===== config.mk =====
export PLATFORM = ihp-sg13g2
export DESIGN_NAME = sccb_config_sequencer
export DESIGN_NICKNAME = d
export VERILOG_FILES = /design/src/rtl/sccb_config_sequencer.sv
export SDC_FILE = /design/constraint.sdc
export NUM_CORES = 1
export LEC_CHECK = 0
export ABC_AREA = 1
export BUFFER_PORTS_ARGS = -buffer_cell sg13g2_buf_2
export CAP_MARGIN = 40
export CORE_ASPECT_RATIO = 0.6
export CORE_MARGIN = 25
export CORE_UTILIZATION = 30
export CTS_BUF_LIST = sg13g2_buf_4 sg13g2_buf_8 sg13g2_buf_16
export DETAILED_ROUTE_END_ITERATION = 10
export GPL_ROUTABILITY_DRIVEN = 0
export PLACE_DENSITY = 0.47
export REMOVE_ABC_BUFFERS = 1
export SYNTH_ARGS = -nofsm -noshare
export SYNTH_HDL_FRONTEND = slang
export SYNTH_SLANG_ARGS = --single-unit

===== constraint.sdc =====
create_clock -name clk -period 2.3 [get_ports clk]
set_clock_uncertainty 0.1 [all_clocks]
set_input_delay 0 -clock clk [delete_from_list [all_inputs] [get_ports clk]]
set_output_delay 0 -clock clk [all_outputs]
set_load 0.02 [all_outputs]

===== src/rtl/sccb_config_sequencer.sv =====
// SCCB configuration sequencer: walks a register table ROM and issues one SCCB write per
// entry, with delay entries, inter-write gaps, NACK retries, a response timeout and sticky
// completion / failure status.
module sccb_config_sequencer #(
    parameter int unsigned ADDR_W         = 8,
    parameter int unsigned MAX_RETRY      = 3,
    parameter int unsigned DELAY_CYCLES   = 1_000_000,
    parameter int unsigned GAP_CYCLES     = 2_000,
    parameter int unsigned TIMEOUT_CYCLES = 100_000
) (
    input  logic              clk,
    input  logic              reset,
    input  logic              i_go,
    output logic [ADDR_W-1:0] o_rom_addr,
    input  logic [15:0]       i_rom_data,
    output logic              o_start,
    output logic [7:0]        o_sccb_addr,
    output logic [7:0]        o_sccb_data,
    input  logic              i_done,
    input  logic              i_ack_error,
    output logic              o_busy,
    output logic              o_cfg_done,
    output logic              o_cfg_error,
    output logic [ADDR_W-1:0] o_err_index
);

    // One shared down-counter serves the delay, gap and timeout intervals.
    localparam int unsigned MAX_DG  = (DELAY_CYCLES > GAP_CYCLES) ? DELAY_CYCLES : GAP_CYCLES;
    localparam int unsigned MAX_CNT = (MAX_DG > TIMEOUT_CYCLES) ? MAX_DG : TIMEOUT_CYCLES;
    localparam int unsigned CNT_W   = $clog2(MAX_CNT + 2);
    localparam int unsigned RTY_W   = $clog2(MAX_RETRY + 2);

    // Counter runs from N-1 down to 0, so a state loaded with N lasts exactly N cycles.
    localparam logic [CNT_W-1:0] LOAD_DELAY   =
        (DELAY_CYCLES == 0) ? '0 : CNT_W'(DELAY_CYCLES - 1);
    localparam logic [CNT_W-1:0] LOAD_GAP     =
        (GAP_CYCLES == 0) ? '0 : CNT_W'(GAP_CYCLES - 1);
    localparam logic [CNT_W-1:0] LOAD_TIMEOUT =
        (TIMEOUT_CYCLES == 0) ? '0 : CNT_W'(TIMEOUT_CYCLES - 1);
    localparam logic [RTY_W-1:0]  RETRY_MAX   = RTY_W'(MAX_RETRY);
    localparam logic [ADDR_W-1:0] LAST_IDX    = '1;

    typedef enum logic [3:0] {
        StIdle, StFetch, StDecode, StIssue, StWait, StGap, StDelay, StDone, StFail
    } state_e;

    state_e            r_state;
    logic [ADDR_W-1:0] r_idx;
    logic [RTY_W-1:0]  r_retry;
    logic [CNT_W-1:0]  r_cnt;
    logic              r_start;
    logic [7:0]        r_sccb_addr;
    logic [7:0]        r_sccb_data;
    logic              r_busy;
    logic              r_cfg_done;
    logic              r_cfg_error;
    logic [ADDR_W-1:0] r_err_index;

    logic [ADDR_W-1:0] w_idx_inc;
    logic              w_end_entry;
    logic              w_delay_entry;
    logic              w_cnt_zero;

    // The last index doubles as an implicit end marker, so the index never needs to wrap.
    assign w_idx_inc     = (r_idx == LAST_IDX) ? r_idx : r_idx + ADDR_W'(1);
    assign w_end_entry   = (i_rom_data == 16'hFFFF) || (r_idx == LAST_IDX);
    assign w_delay_entry = (i_rom_data == 16'hFFF0);
    assign w_cnt_zero    = (r_cnt == '0);

    // Sequencer FSM with all outputs registered.
    always_ff @(posedge clk) begin
        if (reset) begin
            r_state     <= StIdle;
            r_idx       <= '0;
            r_retry     <= '0;
            r_cnt       <= '0;
            r_start     <= 1'b0;
            r_sccb_addr <= '0;
            r_sccb_data <= '0;
            r_busy      <= 1'b0;
            r_cfg_done  <= 1'b0;
            r_cfg_error <= 1'b0;
            r_err_index <= '0;
        end else begin
            unique case (r_state)
                StIdle: begin
                    if (i_go) begin
                        r_cfg_done  <= 1'b0;
                        r_cfg_error <= 1'b0;
                        r_err_index <= '0;
                        r_idx       <= '0;
                        r_retry     <= '0;
                        r_busy      <= 1'b1;
                        r_state     <= StFetch;
                    end
                end
                // o_rom_addr already shows r_idx; this cycle covers the ROM latency.
                StFetch: r_state <= StDecode;
                StDecode: begin
                    if (w_end_entry) begin
                        r_cfg_done <= 1'b1;
                        r_busy     <= 1'b0;
                        r_state    <= StDone;
                    end else if (w_delay_entry) begin
                        r_cnt   <= LOAD_DELAY;
                        r_state <= StDelay;
                    end else begin
                        r_sccb_addr <= i_rom_data[15:8];
                        r_sccb_data <= i_rom_data[7:0];
                        r_state     <= StIssue;
                    end
                end
                StIssue: begin
                    r_start <= 1'b1;
                    r_cnt   <= LOAD_TIMEOUT;
                    r_state <= StWait;
                end
                StWait: begin
                    // ack_error is checked first so it wins over a simultaneous done.
                    if (i_ack_error) begin
                        r_start <= 1'b0;
                        if (r_retry < RETRY_MAX) begin
                            r_retry <= r_retry + RTY_W'(1);
                            r_cnt   <= LOAD_GAP;
                            r_state <= StGap;
                        end else begin
                            r_cfg_error <= 1'b1;
                            r_err_index <= r_idx;
                            r_busy      <= 1'b0;
                            r_state     <= StFail;
                        end
                    end else if (i_done) begin
                        r_start <= 1'b0;
                        r_retry <= '0;
                        r_idx   <= w_idx_inc;
                        r_cnt   <= LOAD_GAP;
                        r_state <= StGap;
                    end else if (w_cnt_zero) begin
                        r_start     <= 1'b0;
                        r_cfg_error <= 1'b1;
                        r_err_index <= r_idx;
                        r_busy      <= 1'b0;
                        r_state     <= StFail;
                    end else begin
                        r_cnt <= r_cnt - CNT_W'(1);
                    end
                end
                StGap: begin
                    // A nonzero retry count means the same entry is re-issued.
                    if (w_cnt_zero) begin
                        r_state <= (r_retry == '0) ? StFetch : StIssue;
                    end else begin
                        r_cnt <= r_cnt - CNT_W'(1);
                    end
                end
                StDelay: begin
                    if (w_cnt_zero) begin
                        r_idx   <= w_idx_inc;
                        r_state <= StFetch;
                    end else begin
                        r_cnt <= r_cnt - CNT_W'(1);
                    end
                end
                StDone:  r_state <= StIdle;
                StFail:  r_state <= StIdle;
                default: r_state <= StIdle;
            endcase
        end
    end

    assign o_rom_addr  = r_idx;
    assign o_start     = r_start;
    assign o_sccb_addr = r_sccb_addr;
    assign o_sccb_data = r_sccb_data;
    assign o_busy      = r_busy;
    assign o_cfg_done  = r_cfg_done;
    assign o_cfg_error = r_cfg_error;
    assign o_err_index = r_err_index;

endmodule


Yosys cells after proc, flatten, opt, wreduce, memory -nomap -nowiden
Index checks and enable logic that the tools add are counted.
Cells by class
  reduce and logical (&&, ||, !) cells: 20
  equality and inequality tests: 23
  muxes and demuxes: 52
  bitwise gates (word level): 2
  order comparisons: 1
  add/subtract/negate cells: 3
Operators by type and width (count)
  20-bit 2-to-1 mux: 6
  20-bit case mux with 4 select lines: 1
  8-bit 2-to-1 mux: 9
  16-bit equality test, second input constant: 2
  4-bit 2-to-1 mux: 7
  4-bit case mux with 7 select lines: 1
  8-bit case mux with 3 select lines: 1
  20-bit zero test: 1
  20-bit by 1-bit subtractor with 20-bit output, second input constant: 1
  3-bit 2-to-1 mux: 6
  2-bit inequality test, second input constant: 8
  8-bit case mux with 2 select lines: 1
  3-bit inequality test, second input constant: 5
  1-bit 2-to-1 mux: 14
  4-bit by 3-bit equality test with 1-bit output, second input constant: 3
  4-bit AND reduction: 3
  5-bit AND reduction: 2
  8-bit by 1-bit adder with 8-bit output, second input constant: 1
  4-bit by 2-bit equality test with 1-bit output, second input constant: 2
  8-bit equality test, second input constant: 1
  1-bit case mux with 2 select lines: 3
  3-bit case mux with 2 select lines: 1
  3-bit AND reduction: 2
  6-bit AND reduction: 1
  15 further kinds: 19
Storage, ports and cells
  flip-flop bits (word level): 63
  bits of input ports: 21
  output and inout bits: 36

Logic depth before layout (Yosys ltp)
Gate-level depths: netlist (run 1).
  depth in word-level cells: 5
  gate-level depth with buffers: 13

Worst setup path after synthesis (run 1)
Ideal clock, no wire load.
  path type: register to register
  start point: register r_cnt[0]
  end point: register r_err_index[4], in the netlist o_err_index[4]
  path slack: 0.833 ns
  stages on the path, launching flop included: 9
  required time: 2.080 ns
  arrival time: 1.247 ns
  clock period less this slack: 1.467 ns
  cells stage by stage: dfrbpq_1 nor2_2 nand3_1 nor3_2 nand4_1 nand2_2 nand3_1 nand2b_1 nor2b_2
Between the ends
  word-level cells in the longest chain between the ends: 3
RTL lines
  start, declared: line 50  | logic [CNT_W-1:0] r_cnt;
  start signal, assigned: line 145  | r_cnt <= r_cnt - CNT_W'(1);
  start signal, assigned: line 153  | r_cnt <= r_cnt - CNT_W'(1);
  start signal, assigned: line 161  | r_cnt <= r_cnt - CNT_W'(1);
  20-bit zero test: line 68  | assign w_cnt_zero = (r_cnt == '0);
  3-bit inequality test (no line)
  5-bit AND reduction (no line)
  end signal, assigned: line 128  | r_err_index <= r_idx;
  end signal, assigned: line 141  | r_err_index <= r_idx;
  end, declared: line 57  | logic [ADDR_W-1:0] r_err_index;
No other way between the ends.
A chain may end at the register's enable or synchronous reset.

Final worst setup path (run 1)
  start point: register r_state[1]
  end point: register r_sccb_data[3], in the netlist o_sccb_data[3]
Between the ends
  word-level cells in the longest chain between the ends: 2
RTL lines
  start, declared: line 47  | state_e r_state;
  start signal, assigned: line 73  | r_state <= StIdle;
  start signal, assigned: line 94  | r_state <= StFetch;
  start signal, assigned: line 98  | StFetch: r_state <= StDecode;
  4-bit by 2-bit equality test with 1-bit output: line 85  | unique case (r_state)
  3-bit AND reduction (no line)
  end signal, assigned: line 109  | r_sccb_data <= i_rom_data[7:0];
  end, declared: line 53  | logic [7:0] r_sccb_data;
No other way between the ends.

==> results of run 1 <==
[cell families (layout without fill, tap and decap cells)]
kind of cell	Yosys count	after routing	share of synthesized area (%)
buffers and inverters	73	178	7.055
XOR/XNOR	10	10	2.090
flip-flops	63	63	44.45
other	1	63	0.1045
AO/OA/AOI/OAI	75	75	9.799
AND/OR/NAND/NOR	309	309	36.50
[synth_stat cells (9+ instances only)]
cell type	number	area, um2
nand3_1	19	172.4
nand4_1	11	119.8
nor2_1	75	544.3
xnor2_1	9	130.6
nand2_1	128	929.0
o21ai_1	29	263.1
nor2b_1	13	117.9
a21oi_1	46	417.3
nor3_1	17	154.2
nand2b_1	15	136.1
dfrbpq_1	63	3086
buf_1	9	65.32
nor2_2	17	185.1
inv_1	51	277.6
[layer usage]
metal,vias to the layer above,global-route usage [%],part of all wire [%],wire length (um)
Metal1,2003,-,-,-
Metal2,1634,11.61,46,7495
Metal3,53,10.25,52,8407
Metal4,0,0,1.4,227
Metal5,-,0,0,0
[layout by cell type, fill, tap and decap left out, drive strengths merged]
master,count
buf,100
a21oi,46
nor3,19
dfrbpq,63
nor4,1
tiehi,63
o21ai,29
xor2,1
nor2,92
inv,57
nand3b,1
nand2b,17
nor2b,16
nand4,11
dlygate4sd3,21
nand2,132
nand3,19
and2,1
xnor2,9
[power groups by stage]
stage                     clock network, W  registers [W]  logic, W
after global routing               0.00153        0.00228   0.00294
after detailed placement                 0        0.00226   0.00255
after floorplan                          0        0.00231   0.00175
final                              0.00145        0.00224   0.00257
after CTS                          0.00148        0.00225   0.00259
after global placement                   0        0.00225   0.00256
[per-stage QoR]
step	total power, W	cell area, um2	instances	hold slack [ps]
3_5_place_dp	0.004803	7929	659	84.55
2_1_floorplan	0.004056	7225	576	-47.28
3_3_place_gp	0.004812	7929	659	81.70
4_1_cts	0.006313	9027	698	128.3
5_1_grt	0.006750	9030	698	148.9
6_report	0.006250	9030	698	160.9
[sequential cells by signal, indices dropped and copies added, names as in the netlist, 3 cells and up]
name         flops
o_rom_addr       8
r_cnt           20
o_err_index      8
o_sccb_data      8
r_retry          3
o_sccb_addr      8
r_state          4
[repair_timing]
action | in CTS | in global routing
hold buffers | 21 | 0
hold endpoints to repair | 30 | 0
setup endpoints to repair | 0 | 1
resized for setup | 0 | 1
[final cells by class]
type                    instances  area, um2
fillers                      1444      13180
multi-input cells             394       3364
flip-flops and latches         63       3086
repair buffers                104       1047
clock buffers                  17      749.3
tie cells                      63      457.2
inverters                      56      321.1
clock inverters                 1      5.443
[worst paths after layout]
path                                     start              to  slack, ps  cells past startpoint
worst min register to register       r_cnt[19]       r_cnt[19]        210                      2
worst max-delay path                r_state[1]  o_sccb_data[3]        270                     10
worst min-delay path            i_rom_data[13]  o_sccb_addr[5]        160                      4
worst max register to register      r_state[1]  o_sccb_data[3]        270                     10
[worst max-delay path: cells and delay by family (launching register included)]
kind | cells | cell delay (ps)
AND/OR/NAND/NOR | 5 | 720
flip-flops | 1 | 190
buffers and inverters | 4 | 850
AO/OA/AOI/OAI | 1 | 50
==> impl_metrics.yaml, run 1 <==
power_and_ir_drop:
  pwr-share-comb_pct: 41.1
  power_switching_w: 0.002157
  p_int_w: 0.004092
  clkPwrFrac_pct: 23.2
  power.density_nw_per_um2: 692.1
  vdd.ir_drop.worst_uv: 8335
  seqPwrFrac_pct: 35.8
  swShare_pct: 34.52
  leakage_nw: 866.0
timing:
  finalSetupViolations: 0
  final-hold-violation-count: 0
  drv_fanout: 1
  fin_ws_ps: 274.9
  timing.final.crit_period_ps: 2025
  slew_headroom_pct: 87.91
  fmax_ghz: 0.4938
  fin_setup_tns_ps: 0
  period_share_pct: 88.05
  drv_slew: 0
  rsz0062_at_grt: "no"
  worst_pin_slew_ps: 303.1
cts:
  cts_htree_levels: 4
  postCtsSetupBuffers: 0
  clk_path_buf_depth: 2
  cts_tree: "done"
  clk-insertion-delay-late_ps: 290
  cts_root_buf: "buf_8"
  clkSinkCount: 63
  path_clk_slew_ps: 30
  cts_buffers: 17
critical_path:
  worst-endpoint-arrival_ps: 2100
  cp_max_fo: 8
  worstSetupStartpointType: "flop"
  path_class: "reg -> reg"
  crit_path_end_kind: "flop"
  max_stage_delay_ps: 390
  cpMostUsedCell: "inv_1"
  required_ps: 2380
  path_cells: "inv_1 -> nor3_1 -> inv_1 -> nor2_2 -> nand3_1 -> nor2b_2 -> buf_1 -> nand2b_1 -> a21oi_1 -> dlygate4sd3_1"
  crit_path_top_delay_cell: "dlygate4sd3_1"
placed_design:
  port_buffers: 56
  dp_hpwl_mm: 12.73
  pre_cts_ws_ps: 483.8
route:
  wl_per_cell_um: 23.11
  drt-vias-per-instance: 5.287
  drt_first_pass_iters: 4
  detail-route-antenna-nets: 0
  drcViolationCount: 0
  dr_total_vias: 3690
  totalWireLength_mm: 16.13
  drt_iter0_drc: 200
yosys:
  synth_cells: 531
  synthFlopType: "dfrbpq_1"
  ys_ff_latch: 63
  yosysUniqueCellTypes: 28
  seq_area_frac_synth_pct: 44.45
  syn_area_um2: 6944
  ys.warnings.count: 1
  syn_area_per_cell_um2: 13.08
global_routing:
  antenna_found_initial: 0
  grt_pass1_wl_mm: 25.59
  grt.total_usage_pct: 5.442
  gr-total-overflow: 0
  grt_pass1_vias: 3927
  grt_max_degree: 17
job:
  drv_cap: 0
outcome:
  violations: "fanout limit"
  status: "finished with violations"
floorplanning:
  rows: 30
  start_util_pct: 31.27
  dieArea_um2: 41360
  dieHeight_um: 167.8
  ios: 57
  tap_cells: 0
  fp.dieW_um: 246.4
  core_area_um2: 22210
cells_and_area:
  fin_nets: 720
  syn_to_final_growth_pct: 30.05
  diodes: 0
  fin_util_pct: 40.66
  final_layout_size_suffix_gt1_share_pct: 15.33
hold_path:
  min_path_type: "in -> reg"
Note: power is estimated with default switching activity, not from simulation.
==> run 2, diff against run 1 <==
--- a/config.mk
+++ b/config.mk
@@ -11,11 +11,10 @@
 export CORE_ASPECT_RATIO = 0.6
 export CORE_MARGIN = 25
 export CORE_UTILIZATION = 30
-export CTS_BUF_LIST = sg13g2_buf_4 sg13g2_buf_8 sg13g2_buf_16
+export CTS_BUF_LIST = sg13g2_buf_16
 export DETAILED_ROUTE_END_ITERATION = 10
 export GPL_ROUTABILITY_DRIVEN = 0
-export PLACE_DENSITY = 0.47
-export REMOVE_ABC_BUFFERS = 1
+export PLACE_DENSITY_LB_ADDON = 0.25
 export SYNTH_ARGS = -nofsm -noshare
 export SYNTH_HDL_FRONTEND = slang
 export SYNTH_SLANG_ARGS = --single-unit
==> run 2 against run 1 <==
The flow still finishes with violations (fanout limit). Critical path depth did not move. Via count rose by 0.24%. Wire length fell by 0.12%. Flip-flop and latch count did not move. Utilization barely moved. Sequential power barely moved. Sequential share of layout area barely moved. Die area did not move. Hold slack got worse by 110 ps. Global-route usage fell by 0.12 points. Design area barely moved. Combinational power barely moved.
==> impl_metrics.yaml, run 2 (synthesis gave the netlist of run 1 again) <==
power_and_ir_drop:
  leakage_nw: 871.4
  vdd.ir_drop.worst_uv: 8828
  power.density_nw_per_um2: 697.9
timing:
  slew_headroom_pct: 86.73
  hold_ws_ps: 47.86
  drv_fanout: 1
  timing.final.crit_period_ps: 2151
  rsz0062_at_grt: "no"
  fmax_ghz: 0.4649
  final-hold-violation-count: 0
  finalSetupViolations: 0
  period_share_pct: 93.52
  worst_pin_slew_ps: 332.7
  fin_setup_tns_ps: 0
  drv_slew: 0
route:
  wl_per_cell_um: 23.18
  totalWireLength_mm: 16.11
  dr_total_vias: 3699
  detail-route-antenna-nets: 0
  drt-vias-per-instance: 5.322
  drt_first_pass_iters: 4
  drt_iter0_drc: 227
  drcViolationCount: 0
floorplanning:
  tap_cells: 0
  start_util_pct: 31.27
  dieArea_um2: 41360
  ios: 57
  rows: 30
  fp.dieW_um: 246.4
  core_area_um2: 22210
  dieHeight_um: 167.8
job:
  drv_cap: 0
placed_design:
  port_buffers: 56
  dp_hpwl_mm: 12.84
global_routing:
  grt.total_usage_pct: 5.324
  grt_max_degree: 17
  gr-total-overflow: 0
  grt_pass1_wl_mm: 25.17
  grt_pass1_vias: 3871
  antenna_found_initial: 0
critical_path:
  path_class: "reg -> reg"
  cp_max_fo: 8
  worstSetupStartpointType: "flop"
  worst-endpoint-arrival_ps: 2150
  required_ps: 2300
  crit_path_end_kind: "flop"
cells_and_area:
  most-common-layout-cells: "128 x nand2_1, 75 x nor2_1, 63 x dfrbpq_1, 63 x tiehi, 56 x buf_2"
  fin_nets: 717
  fill_cells: 1422
  syn_to_final_growth_pct: 30.00
  diodes: 0
  largest-register: "r_cnt"
  largest_reg_flops: 20
  layout_commonest_cell: "nand2_1"
  final_layout_size_suffix_gt1_share_pct: 15.25
cts:
  cts_buffers: 17
  cts_tree: "done"
  clkSinkCount: 63
  path_clk_slew_ps: 20
  cts_htree_levels: 4
  cts_root_buf: "buf_16"
  clk_path_buf_depth: 2
  clk-insertion-delay-late_ps: 220
hold_path:
  min_path_type: "in -> reg"
outcome:
  status: "finished with violations"
  violations: "fanout limit"
==> run 2: where the power goes <==
group	total (W)	switching [W]	internal, W
logic	0.00259	0.00158	0.00101
clock network	0.00147	0.000406	0.00106
registers	0.00224	0.000199	0.00204
==> run 2: area by class of cell <==
type	instances	area (um2)	share of cell area [%]
Clock inverter	1	5.443	0.06030
Multi-Input combinational cell	394	3360	37.23
Tie cell	63	457.2	5.065
Clock buffer	17	771.1	8.543
Sequential cell	63	3086	34.19
Inverter	56	321.1	3.558
Timing Repair Buffer	101	1025	11.36
==> run 2: critical path, stage by stage, from the launching register on <==
cell           delay (ps)
dfrbpq_1              200
inv_1                  80
nor3_1                160
inv_1                 190
nor2_2                140
nand3_1               100
nor2b_1               280
buf_1                 230
nand2b_1              110
a21oi_1                50
dlygate4sd3_1         380
==> run 2: timing repair <==
item                                   CTS  global route
resized for setup                        0             0
hold buffers                            21             0
endpoints found under the hold margin   19             0
setup buffers                            0             0
==> run 2: stage by stage <==
| step | util (%) | total power [W] | setup slack, ps | instances | cell area (um2) |
|---|---|---|---|---|---|
| 4_1_cts | 40.65 | 0.006321 | 166.0 | 695 | 9027 |
| 6_report | 40.65 | 0.006300 | 149.1 | 695 | 9027 |
| 2_1_floorplan | - | 0.004140 | 833.1 | 593 | 7394 |
| 3_5_place_dp | 35.60 | 0.004807 | 441.2 | 656 | 7907 |
| 5_1_grt | 40.65 | 0.006737 | 3.122 | 695 | 9027 |
| 3_3_place_gp | 35.60 | 0.004761 | 458.6 | 656 | 7907 |
==> run 2: path summary, 6_finish.rpt <==
kind / cells after the start / slack (ps) / from / endpoint
min reg2reg: 2 / 200 / o_cfg_done / o_cfg_done
max reg2reg: 10 / 150 / r_state[1] / o_sccb_data[3]
min: 4 / 50 / i_ack_error / r_state[3]
max: 10 / 150 / r_state[1] / o_sccb_data[3]
==> run 2: routing by layer <==
| metal | vias up | global-route usage, % | wire (um) |
|---|---|---|---|
| Metal1 | 2000 | - | - |
| Metal2 | 1623 | 11.50 | 7723 |
| Metal3 | 76 | 9.849 | 7980 |
| Metal4 | 0 | 0.09415 | 406 |
| Metal5 | - | 0 | 0 |
==> run 3, diff against run 2 <==
--- a/config.mk
+++ b/config.mk
@@ -8,7 +8,6 @@
 export ABC_AREA = 1
 export BUFFER_PORTS_ARGS = -buffer_cell sg13g2_buf_2
 export CAP_MARGIN = 40
-export CORE_ASPECT_RATIO = 0.6
 export CORE_MARGIN = 25
 export CORE_UTILIZATION = 30
 export CTS_BUF_LIST = sg13g2_buf_16
==> run 3 against run 2 <==
The flow still finishes with violations (fanout limit). Wire length decreased by 10%. Global-route usage decreased by 0.42 points. Non-clock buffer count increased by 4. Design area increased by 0.76%. Sequential share of layout area decreased by 0.26 points. Register-to-register slack improved by 90 ps. Count of clock-buffer cells in the layout unchanged. Critical path depth unchanged. Utilization about the same. Die area decreased by 1.2%. Flip-flop and latch count unchanged. Critical endpoint is now o_sccb_addr[3].
==> impl_metrics.yaml, run 3 (synthesis gave the netlist of run 1 again) <==
placed_design:
  place_area_um2: 7916
  port_buffers: 56
  pre_cts_ws_ps: 504.8
  dp.cells: 657
  dp_hpwl_mm: 11.47
cells_and_area:
  fin_cells: 699
  diodes: 0
  largest-register: "r_cnt"
  design_area_um2: 9096
  final_layout_size_suffix_gt1_share_pct: 15.74
  syn_to_final_growth_pct: 30.99
  fin_nets: 721
  most-common-layout-cells: "128 x nand2_1, 75 x nor2_1, 63 x dfrbpq_1, 63 x tiehi, 58 x buf_2"
  largest_reg_flops: 20
  layout_commonest_cell: "nand2_1"
critical_path:
  cpMostUsedCell: "nand3_1"
  path_class: "reg -> reg"
  max_stage_delay_ps: 390
  worst-path-buf-inv: 3
  cp_max_fo: 8
  crit_path_end_kind: "flop"
  crit_path_top_delay_cell: "dlygate4sd3_1"
  worst-endpoint-arrival_ps: 2050
  worstSetupStartpointType: "flop"
  worstSetupPathDepth: 10
  path_cells: "nand3_1 -> nor3_1 -> nand4_1 -> nand3_1 -> nor2b_1 -> buf_1 -> buf_2 -> o21ai_1 -> a21oi_1 -> dlygate4sd3_1"
  cp_top_family: "simple AND/OR/NAND/NOR gates"
  required_ps: 2290
  reg2regPathDepth: 10
job:
  drv_cap: 0
global_routing:
  grt_max_degree: 17
  grt_pass1_vias: 3810
  antenna_found_initial: 0
  grt.total_usage_pct: 4.902
  gr-total-overflow: 0
  grt_pass1_wl_mm: 23.56
floorplanning:
  ios: 57
  dieArea_um2: 40860
  tap_cells: 0
  start_util_pct: 31.05
  dieHeight_um: 202.1
  fp.dieW_um: 202.1
  core_area_um2: 22360
  rows: 39
timing:
  timing.final.crit_period_ps: 2056
  slew_headroom_pct: 87.51
  period_share_pct: 89.40
  fin_setup_tns_ps: 0
  finalSetupViolations: 0
  fin_ws_ps: 243.8
  drv_slew: 0
  drv_fanout: 1
  worst_pin_slew_ps: 313.2
  final-hold-violation-count: 0
  hold_ws_ps: 66.60
  fmax_ghz: 0.4863
  rsz0062_at_grt: "no"
route:
  detail-route-antenna-nets: 0
  wl_metal4_um: 100
  metal3_length_mm: 6.962
  wl_metal2_mm: 7.379
  dr_total_vias: 3648
  drcViolationCount: 0
  drt_iter0_drc: 182
  drt-vias-per-instance: 5.219
  wl_per_cell_um: 20.66
  totalWireLength_mm: 14.44
  top_layer_used: "Metal4"
  drt_first_pass_iters: 4
cts:
  cts_buffers: 17
  cts_htree_levels: 4
  clk-insertion-delay-late_ps: 230
  path_clk_slew_ps: 20
  cts_root_buf: "buf_16"
  clk_path_buf_depth: 2
  cts_tree: "done"
  clkSinkCount: 63
power_and_ir_drop:
  swShare_pct: 33.64
  leakage_nw: 873.9
  clkPwrFrac_pct: 23.4
  vdd.ir_drop.worst_uv: 10930
  seqPwrFrac_pct: 35.8
  p_int_w: 0.004141
  power.density_nw_per_um2: 686.2
  pwr-share-comb_pct: 40.8
  power_switching_w: 0.002100
hold_path:
  min_path_type: "in -> reg"
  whs_path_depth: 4
outcome:
  status: "finished with violations"
  violations: "fanout limit"
[run 3: cell types whose count changed in the layout (fill, tap and decap cells not counted), sizes merged]
| cell | before | now |
|---|---|---|
| dlygate4sd3 | 21 | 24 |
| buf | 97 | 98 |
[run 3: layout make-up]
cell class              instances  area (um2)
clock inverters                 1       5.443
multi-input cells             394        3368
inverters                      56       323.0
repair buffers                105        1085
clock buffers                  17       771.1
fillers                      1442       13270
flip-flops and latches         63        3086
tie cells                      63       457.2
[run 3: stage by stage]
| stage | power [W] | utilization (%) |
|---|---|---|
| 6_report | 0.006241 | 40.68 |
| 5_1_grt | 0.006718 | 40.68 |
| 4_1_cts | 0.006288 | 40.63 |
| 3_5_place_dp | 0.004744 | 35.40 |
| 3_3_place_gp | 0.004728 | 35.40 |
| 2_1_floorplan | 0.004140 | - |
[run 3: worst register-to-register path, stage delays in order, from the launching register on]
cell and delay, ps:
dfrbpq_1 240, nand3_1 190, nor3_1 160, nand4_1 250
nand3_1 90, nor2b_1 80, buf_1 140, buf_2 140
o21ai_1 100, a21oi_1 50, dlygate4sd3_1 390
[run 3: timing repair]
action                                 in CTS  in global routing
setup endpoints to repair                   0                  4
endpoints found under the hold margin      19                  0
resized for setup                           0                  3
setup buffers                               0                  0
hold buffers                               24                  0
[run 3: final timing paths]
kind | from | to | slack, ps
worst max-delay path | o_rom_addr[1] | o_sccb_addr[3] | 240
worst min-delay path | i_ack_error | r_state[3] | 70
worst max register to register | o_rom_addr[1] | o_sccb_addr[3] | 240
worst min register to register | r_retry[2] | r_retry[2] | 200
[run 3: power by group through the flow]
stage               registers, W  logic [W]  clock network, W
finish                   0.00224    0.00254           0.00146
global route             0.00228    0.00289           0.00154
CTS                      0.00225    0.00255           0.00149
detailed placement       0.00226    0.00249                 0
global placement         0.00225    0.00248                 0
floorplan                0.00231    0.00183                 0
[run 3: per-layer routing]
layer / vias up / track usage (%)
Metal5: - / 0
Metal4: 0 / 0
Metal3: 37 / 8.602
Metal2: 1604 / 11.26
Metal1: 2007 / -
